$ cat config.mk
export PLATFORM = asap7
export DESIGN_NAME = uart_bus_bridge_flat
export DESIGN_NICKNAME = d
export VERILOG_FILES = /design/src/rtl/uart_bridge_pkg.sv /design/src/rtl/uart_bus_bridge_if.sv /design/src/rtl/bridge_timeout_ctr.sv /design/src/rtl/uart_bus_bridge.sv /design/src/flat_wrapper.sv
export SDC_FILE = /design/constraint.sdc
export NUM_CORES = 1
export LEC_CHECK = 0
export BUFFER_PORTS_ARGS = -buffer_cell BUFx4_ASAP7_75t_R
export CORE_AREA = 1 1 9.7 10.8
export CORNER = TC
export CTS_CLUSTER_SIZE = 12
export DETAILED_ROUTE_END_ITERATION = 10
export DIE_AREA = 0 0 10.7 11.8
export GPL_TIMING_DRIVEN = 1
export PLACE_DENSITY_LB_ADDON = 0.25
export SLEW_MARGIN = 20
export SYNTH_ARGS = -nofsm -noshare
export SYNTH_HDL_FRONTEND = slang
export SYNTH_HIERARCHICAL = 1
export SYNTH_MINIMUM_KEEP_SIZE = 0
export SYNTH_SLANG_ARGS = --single-unit
$ cat constraint.sdc
# times in ps, capacitances in fF
create_clock -name clk -period 370 [get_ports clk]
set_clock_uncertainty 15 [all_clocks]
set_input_delay 0 -clock clk [delete_from_list [all_inputs] [get_ports clk]]
set_output_delay 0 -clock clk [all_outputs]
set_load 0.5 [all_outputs]
$ cat src/rtl/uart_bridge_pkg.sv
// Shared types and byte codes for the UART-to-register-bus command bridge.
package uart_bridge_pkg;

  typedef enum logic [2:0] {
    StIdle,
    StGetAddrW,
    StGetAddrR,
    StGetData,
    StBusWr,
    StBusRd,
    StReply
  } bridge_state_e;

  localparam logic [7:0] CMD_WR  = 8'h57;
  localparam logic [7:0] CMD_RD  = 8'h52;
  localparam logic [7:0] RSP_OK  = 8'h4B;
  localparam logic [7:0] RSP_BAD = 8'h3F;
  localparam logic [7:0] RSP_ERR = 8'h45;

endpackage

$ cat src/rtl/uart_bus_bridge_if.sv
// RX FIFO pop side, TX FIFO push side and register bus of the command bridge.
interface uart_bus_bridge_if;
  logic       rx_ready;
  logic [7:0] rx_byte;
  logic       rx_read;
  logic       tx_full;
  logic       tx_start;
  logic [7:0] tx_data;
  logic [7:0] bus_addr;
  logic [7:0] bus_wdata;
  logic       bus_we;
  logic       bus_re;
  logic [7:0] bus_rdata;
  logic       bus_ack;

  modport master (
    input  rx_ready, rx_byte, tx_full, bus_rdata, bus_ack,
    output rx_read, tx_start, tx_data, bus_addr, bus_wdata, bus_we, bus_re
  );

  modport slave (
    output rx_ready, rx_byte, tx_full, bus_rdata, bus_ack,
    input  rx_read, tx_start, tx_data, bus_addr, bus_wdata, bus_we, bus_re
  );
endinterface

$ cat src/rtl/bridge_timeout_ctr.sv
// Saturating cycle counter with synchronous clear; expired is high while the count equals Limit.
module bridge_timeout_ctr #(
  parameter int unsigned Limit = 255
) (
  input  logic clk,
  input  logic rst,
  input  logic clr,
  input  logic en,
  output logic expired
);

  localparam int unsigned Width = (Limit > 0) ? $clog2(Limit + 1) : 1;
  localparam logic [Width-1:0] LimitW = Width'(Limit);

  logic [Width-1:0] cnt_q, cnt_d;

  always_comb begin
    cnt_d = cnt_q;
    if (clr) begin
      cnt_d = '0;
    end else if (en && (cnt_q != LimitW)) begin
      cnt_d = cnt_q + Width'(1);
    end
  end

  always_ff @(posedge clk) begin
    if (rst) begin
      cnt_q <= '0;
    end else begin
      cnt_q <= cnt_d;
    end
  end

  assign expired = (cnt_q == LimitW);

endmodule

$ cat src/rtl/uart_bus_bridge.sv
// Parses W/R commands popped from the UART RX FIFO, runs one register bus cycle and
// pushes a single reply byte into the TX FIFO.
module uart_bus_bridge
  import uart_bridge_pkg::*;
#(
  parameter int unsigned BYTE_TIMEOUT = 1000000,
  parameter int unsigned BUS_TIMEOUT  = 255
) (
  input  logic                clk,
  input  logic                rst,
  uart_bus_bridge_if.master   br,
  output logic                busy
);

  bridge_state_e state_q, state_d;

  logic [7:0] addr_q, wdata_q, reply_q;
  logic       gap_q;
  logic       pop, in_get, in_bus;
  logic       byte_expired, bus_expired;
  logic       rx_read, tx_start, bus_we, bus_re;

  assign in_get = (state_q == StGetAddrW) || (state_q == StGetAddrR) || (state_q == StGetData);
  assign in_bus = (state_q == StBusWr) || (state_q == StBusRd);
  assign pop    = rx_read;

  bridge_timeout_ctr #(
    .Limit (BYTE_TIMEOUT)
  ) u_byte_ctr (
    .clk     (clk),
    .rst     (rst),
    .clr     (pop || !in_get),
    .en      (in_get && !br.rx_ready),
    .expired (byte_expired)
  );

  bridge_timeout_ctr #(
    .Limit (BUS_TIMEOUT)
  ) u_bus_ctr (
    .clk     (clk),
    .rst     (rst),
    .clr     (!in_bus),
    .en      (in_bus),
    .expired (bus_expired)
  );

  always_ff @(posedge clk) begin
    if (rst) begin
      state_q <= StIdle;
    end else begin
      state_q <= state_d;
    end
  end

  always_comb begin
    state_d = state_q;
    unique case (state_q)
      StIdle: begin
        if (pop) begin
          if (br.rx_byte == CMD_WR) begin
            state_d = StGetAddrW;
          end else if (br.rx_byte == CMD_RD) begin
            state_d = StGetAddrR;
          end else begin
            state_d = StReply;
          end
        end
      end
      StGetAddrW: begin
        if (byte_expired) state_d = StIdle;
        else if (pop)     state_d = StGetData;
      end
      StGetAddrR: begin
        if (byte_expired) state_d = StIdle;
        else if (pop)     state_d = StBusRd;
      end
      StGetData: begin
        if (byte_expired) state_d = StIdle;
        else if (pop)     state_d = StBusWr;
      end
      StBusWr, StBusRd: begin
        if (br.bus_ack || bus_expired) state_d = StReply;
      end
      StReply: begin
        if (!br.tx_full) state_d = StIdle;
      end
      default: state_d = StIdle;
    endcase
  end

  // Strobes are masked by rst so a reset drops requests in the same cycle.
  always_comb begin
    rx_read  = 1'b0;
    tx_start = 1'b0;
    bus_we   = 1'b0;
    bus_re   = 1'b0;
    unique case (state_q)
      StIdle, StGetAddrW, StGetAddrR, StGetData: begin
        rx_read = br.rx_ready && !gap_q && !byte_expired;
      end
      StBusWr: bus_we   = 1'b1;
      StBusRd: bus_re   = 1'b1;
      StReply: tx_start = !br.tx_full;
      default: ;
    endcase
    if (rst) begin
      rx_read  = 1'b0;
      tx_start = 1'b0;
      bus_we   = 1'b0;
      bus_re   = 1'b0;
    end
  end

  // gap_q blocks the cycle after a pop while the FIFO pointer catches up.
  always_ff @(posedge clk) begin
    if (rst) begin
      gap_q   <= 1'b0;
      addr_q  <= 8'h00;
      wdata_q <= 8'h00;
      reply_q <= 8'h00;
    end else begin
      gap_q <= pop;
      if (pop && ((state_q == StGetAddrW) || (state_q == StGetAddrR))) begin
        addr_q <= br.rx_byte;
      end
      if (pop && (state_q == StGetData)) begin
        wdata_q <= br.rx_byte;
      end
      if (pop && (state_q == StIdle) && (br.rx_byte != CMD_WR) && (br.rx_byte != CMD_RD)) begin
        reply_q <= RSP_BAD;
      end
      if (state_q == StBusWr) begin
        if (br.bus_ack)       reply_q <= RSP_OK;
        else if (bus_expired) reply_q <= RSP_ERR;
      end
      if (state_q == StBusRd) begin
        if (br.bus_ack)       reply_q <= br.bus_rdata;
        else if (bus_expired) reply_q <= RSP_ERR;
      end
    end
  end

  assign br.rx_read   = rx_read;
  assign br.tx_start  = tx_start;
  assign br.tx_data   = reply_q;
  assign br.bus_addr  = addr_q;
  assign br.bus_wdata = wdata_q;
  assign br.bus_we    = bus_we;
  assign br.bus_re    = bus_re;
  assign busy         = (state_q != StIdle);

endmodule

$ cat src/flat_wrapper.sv
// flat-port wrapper written by rule: the top's interface ports become plain ports
module uart_bus_bridge_flat import uart_bridge_pkg::*;
#(
  parameter int unsigned BYTE_TIMEOUT = 1000000,
  parameter int unsigned BUS_TIMEOUT  = 255
)
  (clk, rst, busy, br_rx_ready, br_rx_byte, br_tx_full, br_bus_rdata, br_bus_ack, br_rx_read, br_tx_start, br_tx_data, br_bus_addr, br_bus_wdata, br_bus_we, br_bus_re);
  uart_bus_bridge_if br_i ();
  input  logic clk;
  input  logic rst;
  output logic busy;
  input wire logic [$bits(br_i.rx_ready)-1:0] br_rx_ready;
  input wire logic [$bits(br_i.rx_byte)-1:0] br_rx_byte;
  input wire logic [$bits(br_i.tx_full)-1:0] br_tx_full;
  input wire logic [$bits(br_i.bus_rdata)-1:0] br_bus_rdata;
  input wire logic [$bits(br_i.bus_ack)-1:0] br_bus_ack;
  output wire logic [$bits(br_i.rx_read)-1:0] br_rx_read;
  output wire logic [$bits(br_i.tx_start)-1:0] br_tx_start;
  output wire logic [$bits(br_i.tx_data)-1:0] br_tx_data;
  output wire logic [$bits(br_i.bus_addr)-1:0] br_bus_addr;
  output wire logic [$bits(br_i.bus_wdata)-1:0] br_bus_wdata;
  output wire logic [$bits(br_i.bus_we)-1:0] br_bus_we;
  output wire logic [$bits(br_i.bus_re)-1:0] br_bus_re;
  assign br_i.rx_ready = br_rx_ready;
  assign br_i.rx_byte = br_rx_byte;
  assign br_i.tx_full = br_tx_full;
  assign br_i.bus_rdata = br_bus_rdata;
  assign br_i.bus_ack = br_bus_ack;
  assign br_rx_read = br_i.rx_read;
  assign br_tx_start = br_i.tx_start;
  assign br_tx_data = br_i.tx_data;
  assign br_bus_addr = br_i.bus_addr;
  assign br_bus_wdata = br_i.bus_wdata;
  assign br_bus_we = br_i.bus_we;
  assign br_bus_re = br_i.bus_re;
  uart_bus_bridge #(.BYTE_TIMEOUT(BYTE_TIMEOUT), .BUS_TIMEOUT(BUS_TIMEOUT)) u_core (.clk(clk), .rst(rst), .br(br_i), .busy(busy));
endmodule
==> results of run 1 <==
-- state kept, by name (all words and copies together) (netlist names) --
name / cells
u_core/br.bus_addr: 8
u_core/br.bus_wdata: 8
u_core/br.tx_data: 8
u_core/gap_q: 1
u_core/state_q: 3
u_core/u_bus_ctr/cnt_q: 8
u_core/u_byte_ctr/cnt_q: 20
-- through the flow --
stage          cell area, sq um  total power, uW  setup TNS (ps)  util (%)  worst slack (ps)
2_1_floorplan              42.3              241            -305         -             -20.9
3_3_place_gp               48.9              260               0      58.3              15.8
3_5_place_dp               48.9              260               0      58.3              11.5
4_1_cts                    54.1              340               0      64.4              2.80
5_1_grt                    54.6              351           -4.33      65.1             -1.79
6_report                   54.6              341               0      65.1              7.98
-- logic make-up (layout without fill, tap and decap cells) --
family                    after synthesis  after routing  synth area share, %
xor gates and xnor gates                8              8                 3.04
AOI/OAI and AO/OA                      75             75                 20.6
DFF                                    56             56                 38.7
buffers and inverters                  56            178                 8.02
and+or+nand+nor                       127            127                 29.6
-- power by group through the flow --
stage | logic (uW) | clock network [uW] | registers [uW]
after floorplan | 44.7 | 0 | 196
after global placement | 63.3 | 0 | 197
after detailed placement | 63.5 | 0 | 197
after CTS | 73.5 | 78.4 | 188
after global routing | 78.6 | 83.9 | 189
final | 75.3 | 77.7 | 188
-- layout by cell type (no fill, tap or decap), types with 6 or more instances in the layout --
cell type and instances:
AO21x1 21, OR3x1 22, OAI21x1 10, XOR2x2 6, NOR2x1 13, AND2x2 8, AND5x1 7, INVx1 37
OR4x1 6, DFFHQNx1 56, AND3x1 16, OA211x2 26, BUFx4 49, NAND2x1 24, BUFx3 12, BUFx2 70
AND4x1 7, OR2x2 8
-- worst paths after layout --
check / from / endpoint / slack [ps] / depth (start not counted)
setup / recovery: u_core/u_byte_ctr/cnt_q[2] / u_core/br.bus_addr[1] / 8 / 9
hold / removal: br_bus_ack / u_core/br.tx_data[6] / 3 / 5
setup reg to reg: u_core/u_byte_ctr/cnt_q[2] / u_core/br.bus_addr[1] / 8 / 9
hold reg to reg: u_core/u_byte_ctr/cnt_q[11] / u_core/u_byte_ctr/cnt_q[11] / 40 / 1
-- layer usage --
layer	global-route usage (%)	vias up
M1	-	1378
M2	17.6	1747
M3	18.4	168
M4	2.96	33
M5	2.85	0
M6	0	0
M7	0	-
-- critical path: stages (launching register included) --
cell	delay (ps)
DFFHQNx1	67
AND4x1	33
AND5x1	45
AND3x2	36
INVx3	13
AND5x2	33
NAND3x2	46
BUFx3	31
NAND2x1	7
OA211x2	34
-- area by class of cell --
class	instances	share of cell area, %
flip-flops and latches	56	29.9
inverters	43	3.74
clock buffers	8	1.15
multi-input cells	210	41.1
repair buffers	127	20.3
well taps	72	3.84
-- timing repair --
item / 4_1_cts / 5_1_grt
resized for setup: 0 / 3
endpoints found under the hold margin: 52 / 1
setup buffers: 0 / 4
hold buffers: 62 / 1
setup endpoints to repair: 0 / 9
==> impl_results.md, run 1 <==
* H-tree lvl count at 2
* Wire length on M2 at 310 um
* Clock Tree Buf Depth at 2
* Seq/Total Area, Yosys at 38.7%
* Syn nets at 343
* Fin crit share at 97.8%
* Worst slew pin tran at 75.2 ps
* Largest net degree at the start of global routing at 27
* Most instantiated cells after synthesis: DFFHQNx1, INVx1, OA211x2
* Count of cell types in the netlist at 40
* Routed Wire Length at 850 um
* First-pass GRT wire length at 1420 um
* Core Box Area at 84.0 sq um
* FILL cells at 391
* Worst-path fanout max at 15
* Die Wd at 10.7 um
* Dpl cells at 441
* Multi-input logic area at 22.5 sq um
* Reg area at 16.3 sq um
* LEAKAGE at 0.0534 uW
* Top Layer Used: M5
* Via count at 3326
* Final min period at 362 ps
* Slew Limit Fails at 0
* Port Buffers at 49
* Run status: complete, no violations
* Unrepaired setup endpoints after global routing: yes
* Antenna Cells at 0
* M3 WL at 445 um
* Starting density of the core at 50.2%
* Worst hold path type: in -> reg
* Startpoint types: flip-flop
* Post-detail-place hpwl at 570 um
* Per-cell routed wire length at 1.65 um
* Final net count at 464
* Synth warn at 35
* Worst Setup End Kind: flip-flop
* Mapped Cells at 322
* Sw Ratio at 26.9%
* Ys flop type: DFFHQNx1
* Skew-Pair Late Insertion Delay at 59 ps
* Fmax achieved at 2760 MHz
* DRC errors left at 0
* Final Hold Slack at 2.93 ps
* Clock root buffer master: BUFx2
* 1st-pass router iterations at 2
* Psw at 91.8 uW
* Crit path arrival time at 409 ps
* Gr usage total at 8.63%
* Comb pwr share at 22.1%
* CTS buffer count at 5
* Synthesized area at 42.2 sq um
* Async SR Flop Fraction at 0%
* Top cells by area, synth: DFFHQNx1, OA211x2, NAND2x1, OR3x1, AO21x1
* Rel. slew slack at 76.5%
* Syn_area_per_cell at 0.131 sq um
* Final Hold Viols at 0
* Final std cells w/o fill at 516
* I/O pin total at 50
* GP Congestion at 0.528
* Setup CP Type: reg -> reg
* DRT antenna net count at 0
* Sequential share of power at 55.2%
* DR iter-0 viols at 111
* Seq cells post-synth at 56
* Max_cap viols at 0
* Vias/cell at 6.45
* Grt ovf at 0
* Peak supply drop at 1.94 mV
* Internal at 249 uW
* Final setup fails at 0
* Clk sinks at 56
* Num rows at 36
* Die Height at 11.8 um
* Share of post-route cells with drive strength above 1 at 45.9%
* Worst Path Required at 417 ps
* Vias in the first global route at 3310
* Area growth syn-to-layout at 29.6%
* Top cell type's share of synthesized area at 38.7%
* M4 wire len at 62 um
* Count leader, synth: DFFHQNx1
* Die footprint at 126 sq um
* Clock power share at 22.8%
* Clock slew at reported path FFs at 46 ps
* Pwr/cell area at 6250 mW/mm^2
* CTS tree: built
* Biggest area consumer among synthesized cells: DFFHQNx1
Power figures use the tool's default switching activity.
==> run 2, diff against run 1 <==
--- a/config.mk
+++ b/config.mk
@@ -13,6 +13,7 @@
 export DIE_AREA = 0 0 10.7 11.8
 export GPL_TIMING_DRIVEN = 1
 export PLACE_DENSITY_LB_ADDON = 0.25
+export RECOVER_POWER = 50
 export SLEW_MARGIN = 20
 export SYNTH_ARGS = -nofsm -noshare
 export SYNTH_HDL_FRONTEND = slang
==> run 2 against run 1 <==
  * Final cell count did not move
  * Routed wire length stayed put
  * Global-route usage is the same
  * Critical endpoint is now u_core/br.bus_addr[6]
==> impl_results.md, run 2 (same netlist as run 1, synthesis figures left out) <==
* Run status: complete, no violations
* Design Power at 341 uW (about the same)
* Final setup fails at 0 (unchanged)
* Final core utilization at 65.1% (about the same)
* Sequential share of power at 55.2% (about the same)
* Grt ovf at 0 (unchanged)
* Worst-path cell with the longest stage delay: DFFHQNx1
* Placed Area at 48.9 sq um (unchanged)
* 1st-pass router iterations at 2 (unchanged)
* Worst-path fanout max at 15 (unchanged)
* Via count at 3330 (+0.12%)
* Multi-input logic area at 22.5 sq um (unchanged)
* Final Hold Viols at 0 (unchanged)
* CTS tree: built
* Clock power share at 22.7% (about the same)
* Num rows at 36 (unchanged)
* GP Congestion at 0.528 (unchanged)
* R2R Setup Slk at 8 ps (about the same)
* Reg area at 16.3 sq um (unchanged)
* Gr usage total at 8.63% (unchanged)
* Finished Cell Area at 54.6 sq um (about the same)
* Unrepaired setup endpoints after global routing: yes
* Post-detail-place hpwl at 570 um (unchanged)
* Largest register FFs at 20 (unchanged)
* Comb pwr share at 22.0% (about the same)
* Clock root buffer master: BUFx2
* Clock Tree Buf Depth at 2 (unchanged)
* Largest net degree at the start of global routing at 27 (unchanged)
* Largest register by flop count: u_core/u_byte_ctr/cnt_q
* Share of post-route cells with drive strength above 1 at 45.9% (unchanged)
* Max_cap viols at 0 (unchanged)
* Sw Ratio at 26.9% (about the same)
* Worst hold path type: in -> reg
* FILL cells at 392 (+0.26%)
* Core Box Area at 84.0 sq um (unchanged)
* Worst slew pin tran at 75.4 ps (+0.153 ps)
* Clk sinks at 56 (unchanged)
* Vias in the first global route at 3310 (unchanged)
* Final setup margin at 8.11 ps (+0.137 ps)
* FF-to-FF Start: u_core/u_byte_ctr/cnt_q[2]
* Pwr/cell area at 6240 mW/mm^2 (about the same)
* Most common cell after layout, fill and taps aside: BUFx2
* Slew Limit Fails at 0 (unchanged)
* Critical path's largest stage delay at 67 ps (about the same)
* Psw at 91.7 uW (about the same)
* Final min period at 362 ps (-0.137 ps)
* Routed Wire Length at 850 um (unchanged)
* Starting density of the core at 50.2% (unchanged)
* Die Height at 11.8 um (unchanged)
* Fin crit share at 97.8% (about the same)
* Most frequent cells in the layout: BUFx2, DFFHQNx1, BUFx4
* CP cell instances: AND4x1 -> AND5x1 -> AND3x2 -> INVx3 -> AND5x2 -> NAND3x2 -> NAND2x1 -> OA211x2 -> BUFx2
* I/O pin total at 50 (unchanged)
* LEAKAGE at 0.0533 uW (about the same)
* Min-Delay Startpoint: br_bus_ack
* Clock slew at reported path FFs at 46 ps (about the same)
* DR iter-0 viols at 106 (-4.5%)
* Worst Setup End Kind: flip-flop
* DRT antenna net count at 0 (unchanged)
* Crit path arrival time at 409 ps (about the same)
* Final Hold Slack at 3.62 ps (+0.693 ps)
* Vias/cell at 6.45 (+0.12%)
* Die footprint at 126 sq um (unchanged)
* Die Wd at 10.7 um (unchanged)
* Per-cell routed wire length at 1.65 um (unchanged)
* H-tree lvl count at 2 (unchanged)
* Port Buffers at 49 (unchanged)
* Final net count at 464 (unchanged)
* Worst Path Required at 417 ps (about the same)
* Fmax achieved at 2760 MHz (about the same)
* Reg2reg path depth at 9 (unchanged)
* First-pass GRT wire length at 1420 um (unchanged)
* Peak supply drop at 1.92 mV (-0.65%)
* Critical path origin: u_core/u_byte_ctr/cnt_q[2]
* Internal at 249 uW (about the same)
* Worst slack, placed at 11.5 ps (unchanged)
* DRC errors left at 0 (unchanged)
* Setup CP Type: reg -> reg
* Rel. slew slack at 76.4% (about the same)
* Antenna Cells at 0 (unchanged)
* Skew-Pair Late Insertion Delay at 59 ps (about the same)
* Startpoint types: flip-flop
* Hold Path Depth at 5 (unchanged)
* Area growth syn-to-layout at 29.6% (about the same)
* CTS buffer count at 5 (unchanged)
[run 2: critical path: cells and delay by family, from the launching register on]
family | cells | cell delay [ps]
flip-flops | 1 | 67
AND/OR/NAND/NOR | 6 | 210
AO/OA/AOI/OAI | 1 | 38
buffers and inverters | 2 | 33
[run 2: layer usage]
metal / wire, um / GRT usage (%) / vias up / part of all wire (%)
M5: 32 / 2.85 / 0 / 3.8
M6: 0 / 0 / 0 / 0
M1: - / - / 1378 / -
M2: 309 / 17.6 / 1748 / 36
M7: 0 / 0 / - / 0
M4: 63 / 2.96 / 33 / 7.4
M3: 444 / 18.4 / 171 / 52
[run 2: repair_timing]
action / 4_1_cts / 5_1_grt
setup buffers: 0 / 4
gates resized for setup: 0 / 3
endpoints found under the setup margin: 0 / 9
hold buffers: 62 / 1
hold endpoints to repair: 52 / 1
[run 2: layout make-up]
type                            instances  area share (%)
Multi-Input combinational cell        210            41.1
Sequential cell                        56            29.9
Inverter                               43            3.74
Timing Repair Buffer                  127            20.3
Tap cell                               72            3.84
Clock buffer                            8            1.15
[run 2: power groups by stage]
stage               Combinational (uW)  Sequential, uW  Clock (uW)
floorplan                         44.7             196           0
global placement                  63.3             197           0
detailed placement                63.5             197           0
CTS                               73.5             188        78.4
global route                      78.5             189        83.9
finish                            75.2             188        77.5
[run 2: path summary, 6_finish.rpt]
kind,endpoint
worst max-delay path,u_core/br.bus_addr[6]
worst min-delay path,u_core/br.tx_data[6]
worst max register to register,u_core/br.bus_addr[6]
worst min register to register,u_core/u_byte_ctr/cnt_q[11]
[run 2: through the flow]
stage | TNS, ps | instances
2_1_floorplan | -305 | 322
3_3_place_gp | 0 | 441
3_5_place_dp | 0 | 441
4_1_cts | 0 | 511
5_1_grt | -4.33 | 516
6_report | 0 | 516
==> run 3, diff against run 2 <==
--- a/config.mk
+++ b/config.mk
@@ -14,6 +14,7 @@
 export GPL_TIMING_DRIVEN = 1
 export PLACE_DENSITY_LB_ADDON = 0.25
 export RECOVER_POWER = 50
+export REMOVE_ABC_BUFFERS = 1
 export SLEW_MARGIN = 20
 export SYNTH_ARGS = -nofsm -noshare
 export SYNTH_HDL_FRONTEND = slang
==> run 3 against run 2 <==
  * Via count fell by 0.87%
  * Setup slack improved by 1.3 ps
  * Sequential cell count unchanged
  * Register-to-register slack hardly changed
  * Clock power is 12% lower
  * Sequential power hardly changed
  * Non-clock buffer count is 13 lower
  * Largest power group unchanged
==> impl_results.md, run 3 (same netlist as run 1, synthesis figures left out) <==
* Skew-Pair Late Insertion Delay at 58 ps (about the same)
* Via count at 3301 (-0.87%)
* Worst hold path type: in -> reg
* LEAKAGE at 0.0510 uW (-4.4%)
* M3 WL at 423 um (-4.7%)
* M2 usage at 17.1% (-0.54 points)
* Vias/cell at 6.58 (+1.9%)
* Max_cap viols at 0 (unchanged)
* DRT antenna net count at 0 (unchanged)
* Per-cell routed wire length at 1.64 um (-0.23%)
* Run status: complete, no violations
* Reg2reg end: u_core/br.bus_addr[6]
* Worst-path fanout max at 11 (-4)
* Largest register FFs at 20 (unchanged)
* Final min period at 361 ps (-1.32 ps)
* Die Height at 11.8 um (unchanged)
* Min-Delay Startpoint: br_bus_ack
* Vias in the first global route at 3313 (+0.091%)
* DRC errors left at 0 (unchanged)
* Hold Path End: u_core/br.tx_data[6]
* Final Hold Viols at 0 (unchanged)
* Final core utilization at 63.8% (-1.3 points)
* CTS tree: built
* Grt ovf at 0 (unchanged)
* Worst Path Required at 417 ps (about the same)
* Clock root buffer master: BUFx2
* I/O pin total at 50 (unchanged)
* Gr usage total at 8.17% (-0.45 points)
* Largest net degree at the start of global routing at 27 (unchanged)
* H-tree lvl count at 2 (unchanged)
* Rel. slew slack at 74.8% (-1.7 points)
* Final Hold Slack at 3.21 ps (-0.414 ps)
* GP Congestion at 0.543 (+2.8%)
* Port Buffers at 49 (unchanged)
* Post-detail-place hpwl at 588 um (+3.2%)
* Share of post-route cells with drive strength above 1 at 43.5% (-2.5 points)
* Setup CP Type: reg -> reg
* CTS buffer count at 5 (unchanged)
* DR iter-0 viols at 71 (-33%)
* 1st-pass router iterations at 3 (+1)
* Crit path arrival time at 407 ps (-2 ps)
* Final net count at 452 (-2.6%)
* Area growth syn-to-layout at 27.0%
* Hold Path Depth at 5 (unchanged)
* M4 wire len at 56 um (-11%)
* Antenna Cells at 0 (unchanged)
* Core Box Area at 84.0 sq um (unchanged)
* Starting density of the core at 50.2% (unchanged)
* Peak supply drop at 2.33 mV (+21%)
* Fmax achieved at 2770 MHz (+0.37%)
* Fin crit share at 97.5% (-0.36 points)
* Slew Limit Fails at 0 (unchanged)
* Clk sinks at 56 (unchanged)
* Clock Tree Buf Depth at 2 (unchanged)
* Clock slew at reported path FFs at 46 ps (about the same)
* Die Wd at 10.7 um (unchanged)
* GR Layer Usage M4 at 2.70% (-0.26 points)
* Die footprint at 126 sq um (unchanged)
* First-pass GRT wire length at 1370 um (-3.7%)
* Final setup fails at 0 (unchanged)
* Worst Setup End Kind: flip-flop
* FF-to-FF Start: u_core/u_byte_ctr/cnt_q[2]
* Startpoint types: flip-flop
* Setup Fix Bufs, Post-CTS at 0 (unchanged)
* Wire length on M2 at 313 um (+1.3%)
* Reg2reg path depth at 9 (unchanged)
* Most common cell after layout, fill and taps aside: BUFx2
* Most frequent cells in the layout: BUFx2, DFFHQNx1, BUFx4
* Worst slew pin tran at 80.7 ps (+5.29 ps)
* Num rows at 36 (unchanged)
* TNS Setup at 0 ps (unchanged)
* Pwr/cell area at 6160 mW/mm^2 (-1.3%)
* Busiest grt layer: M3
* Largest register by flop count: u_core/u_byte_ctr/cnt_q
* R2R Setup Slk at 9 ps (about the same)
* Routed Wire Length at 825 um (-2.9%)
* Grt M3 use at 17.6% (-0.84 points)
run 3: cell types whose count changed in the layout (fill, tap and decap cells not counted), sizes merged:
cell / delta
BUF: -16
INV: +1
NAND3: +1
run 3: critical path: stages (launching register included):
cell	delay, ps
DFFHQNx1	68
AND4x1	35
AND5x1	47
AND3x1	31
INVx1	14
AND5x2	31
BUFx3	33
NAND3x2	39
NAND2x1	13
OA211x2	36
run 3: report_power, final:
group          total, uW  internal [uW]  switching, uW
sequential           188            185           3.03
clock               68.3           15.2           53.1
combinational       73.3           38.2           35.1
total                330            239           91.2
run 3: final cells by class:
| class | instances | area, sq um |
|---|---|---|
| flip-flops and latches | 56 | 16.3 |
| repair buffers | 114 | 9.94 |
| fillers | 449 | 30.4 |
| clock buffers | 5 | 0.365 |
| inverters | 43 | 2.00 |
| well taps | 72 | 2.10 |
| clock inverters | 1 | 0.0729 |
| multi-input cells | 211 | 22.7 |
run 3: metrics by stage:
stage / total power [uW] / cell area, sq um / setup WS, ps / std cells
2_1_floorplan: 236 / 40.8 / -63.7 / 309
3_3_place_gp: 260 / 49.1 / 8.75 / 443
3_5_place_dp: 260 / 49.1 / 6.10 / 443
4_1_cts: 329 / 53.3 / 3.88 / 501
5_1_grt: 339 / 53.6 / -0.0887 / 502
6_report: 330 / 53.6 / 9.43 / 502
run 3: worst max path at each step:
stage / start / endpoint / slack [ps] / depth (start not counted)
floorplan: u_core/u_byte_ctr/cnt_q[4] / u_core/u_byte_ctr/cnt_q[11] / -64 / 9
global placement: u_core/u_byte_ctr/cnt_q[2] / u_core/br.bus_addr[7] / 9 / 8
detailed placement: u_core/u_byte_ctr/cnt_q[2] / u_core/br.bus_addr[2] / 6 / 8
CTS: u_core/u_byte_ctr/cnt_q[2] / u_core/br.bus_addr[0] / 4 / 8
global route: u_core/u_byte_ctr/cnt_q[2] / u_core/br.bus_addr[1] / -0.09 / 9
finish: u_core/u_byte_ctr/cnt_q[2] / u_core/br.bus_addr[6] / 9 / 9
run 3: what timing repair did:
item / 4_1_cts / 5_1_grt
endpoints found under the hold margin: 50 / 0
hold buffers: 52 / 0
setup endpoints to repair: 0 / 9
gates resized for setup: 0 / 2
run 3: layer usage:
| metal | vias to the layer above | share of wire (%) |
|---|---|---|
| M5 | 0 | 3.9 |
| M3 | 160 | 51 |
| M6 | 0 | 0 |
| M2 | 1749 | 38 |
| M1 | 1353 | - |
| M4 | 39 | 6.8 |
| M7 | - | 0 |
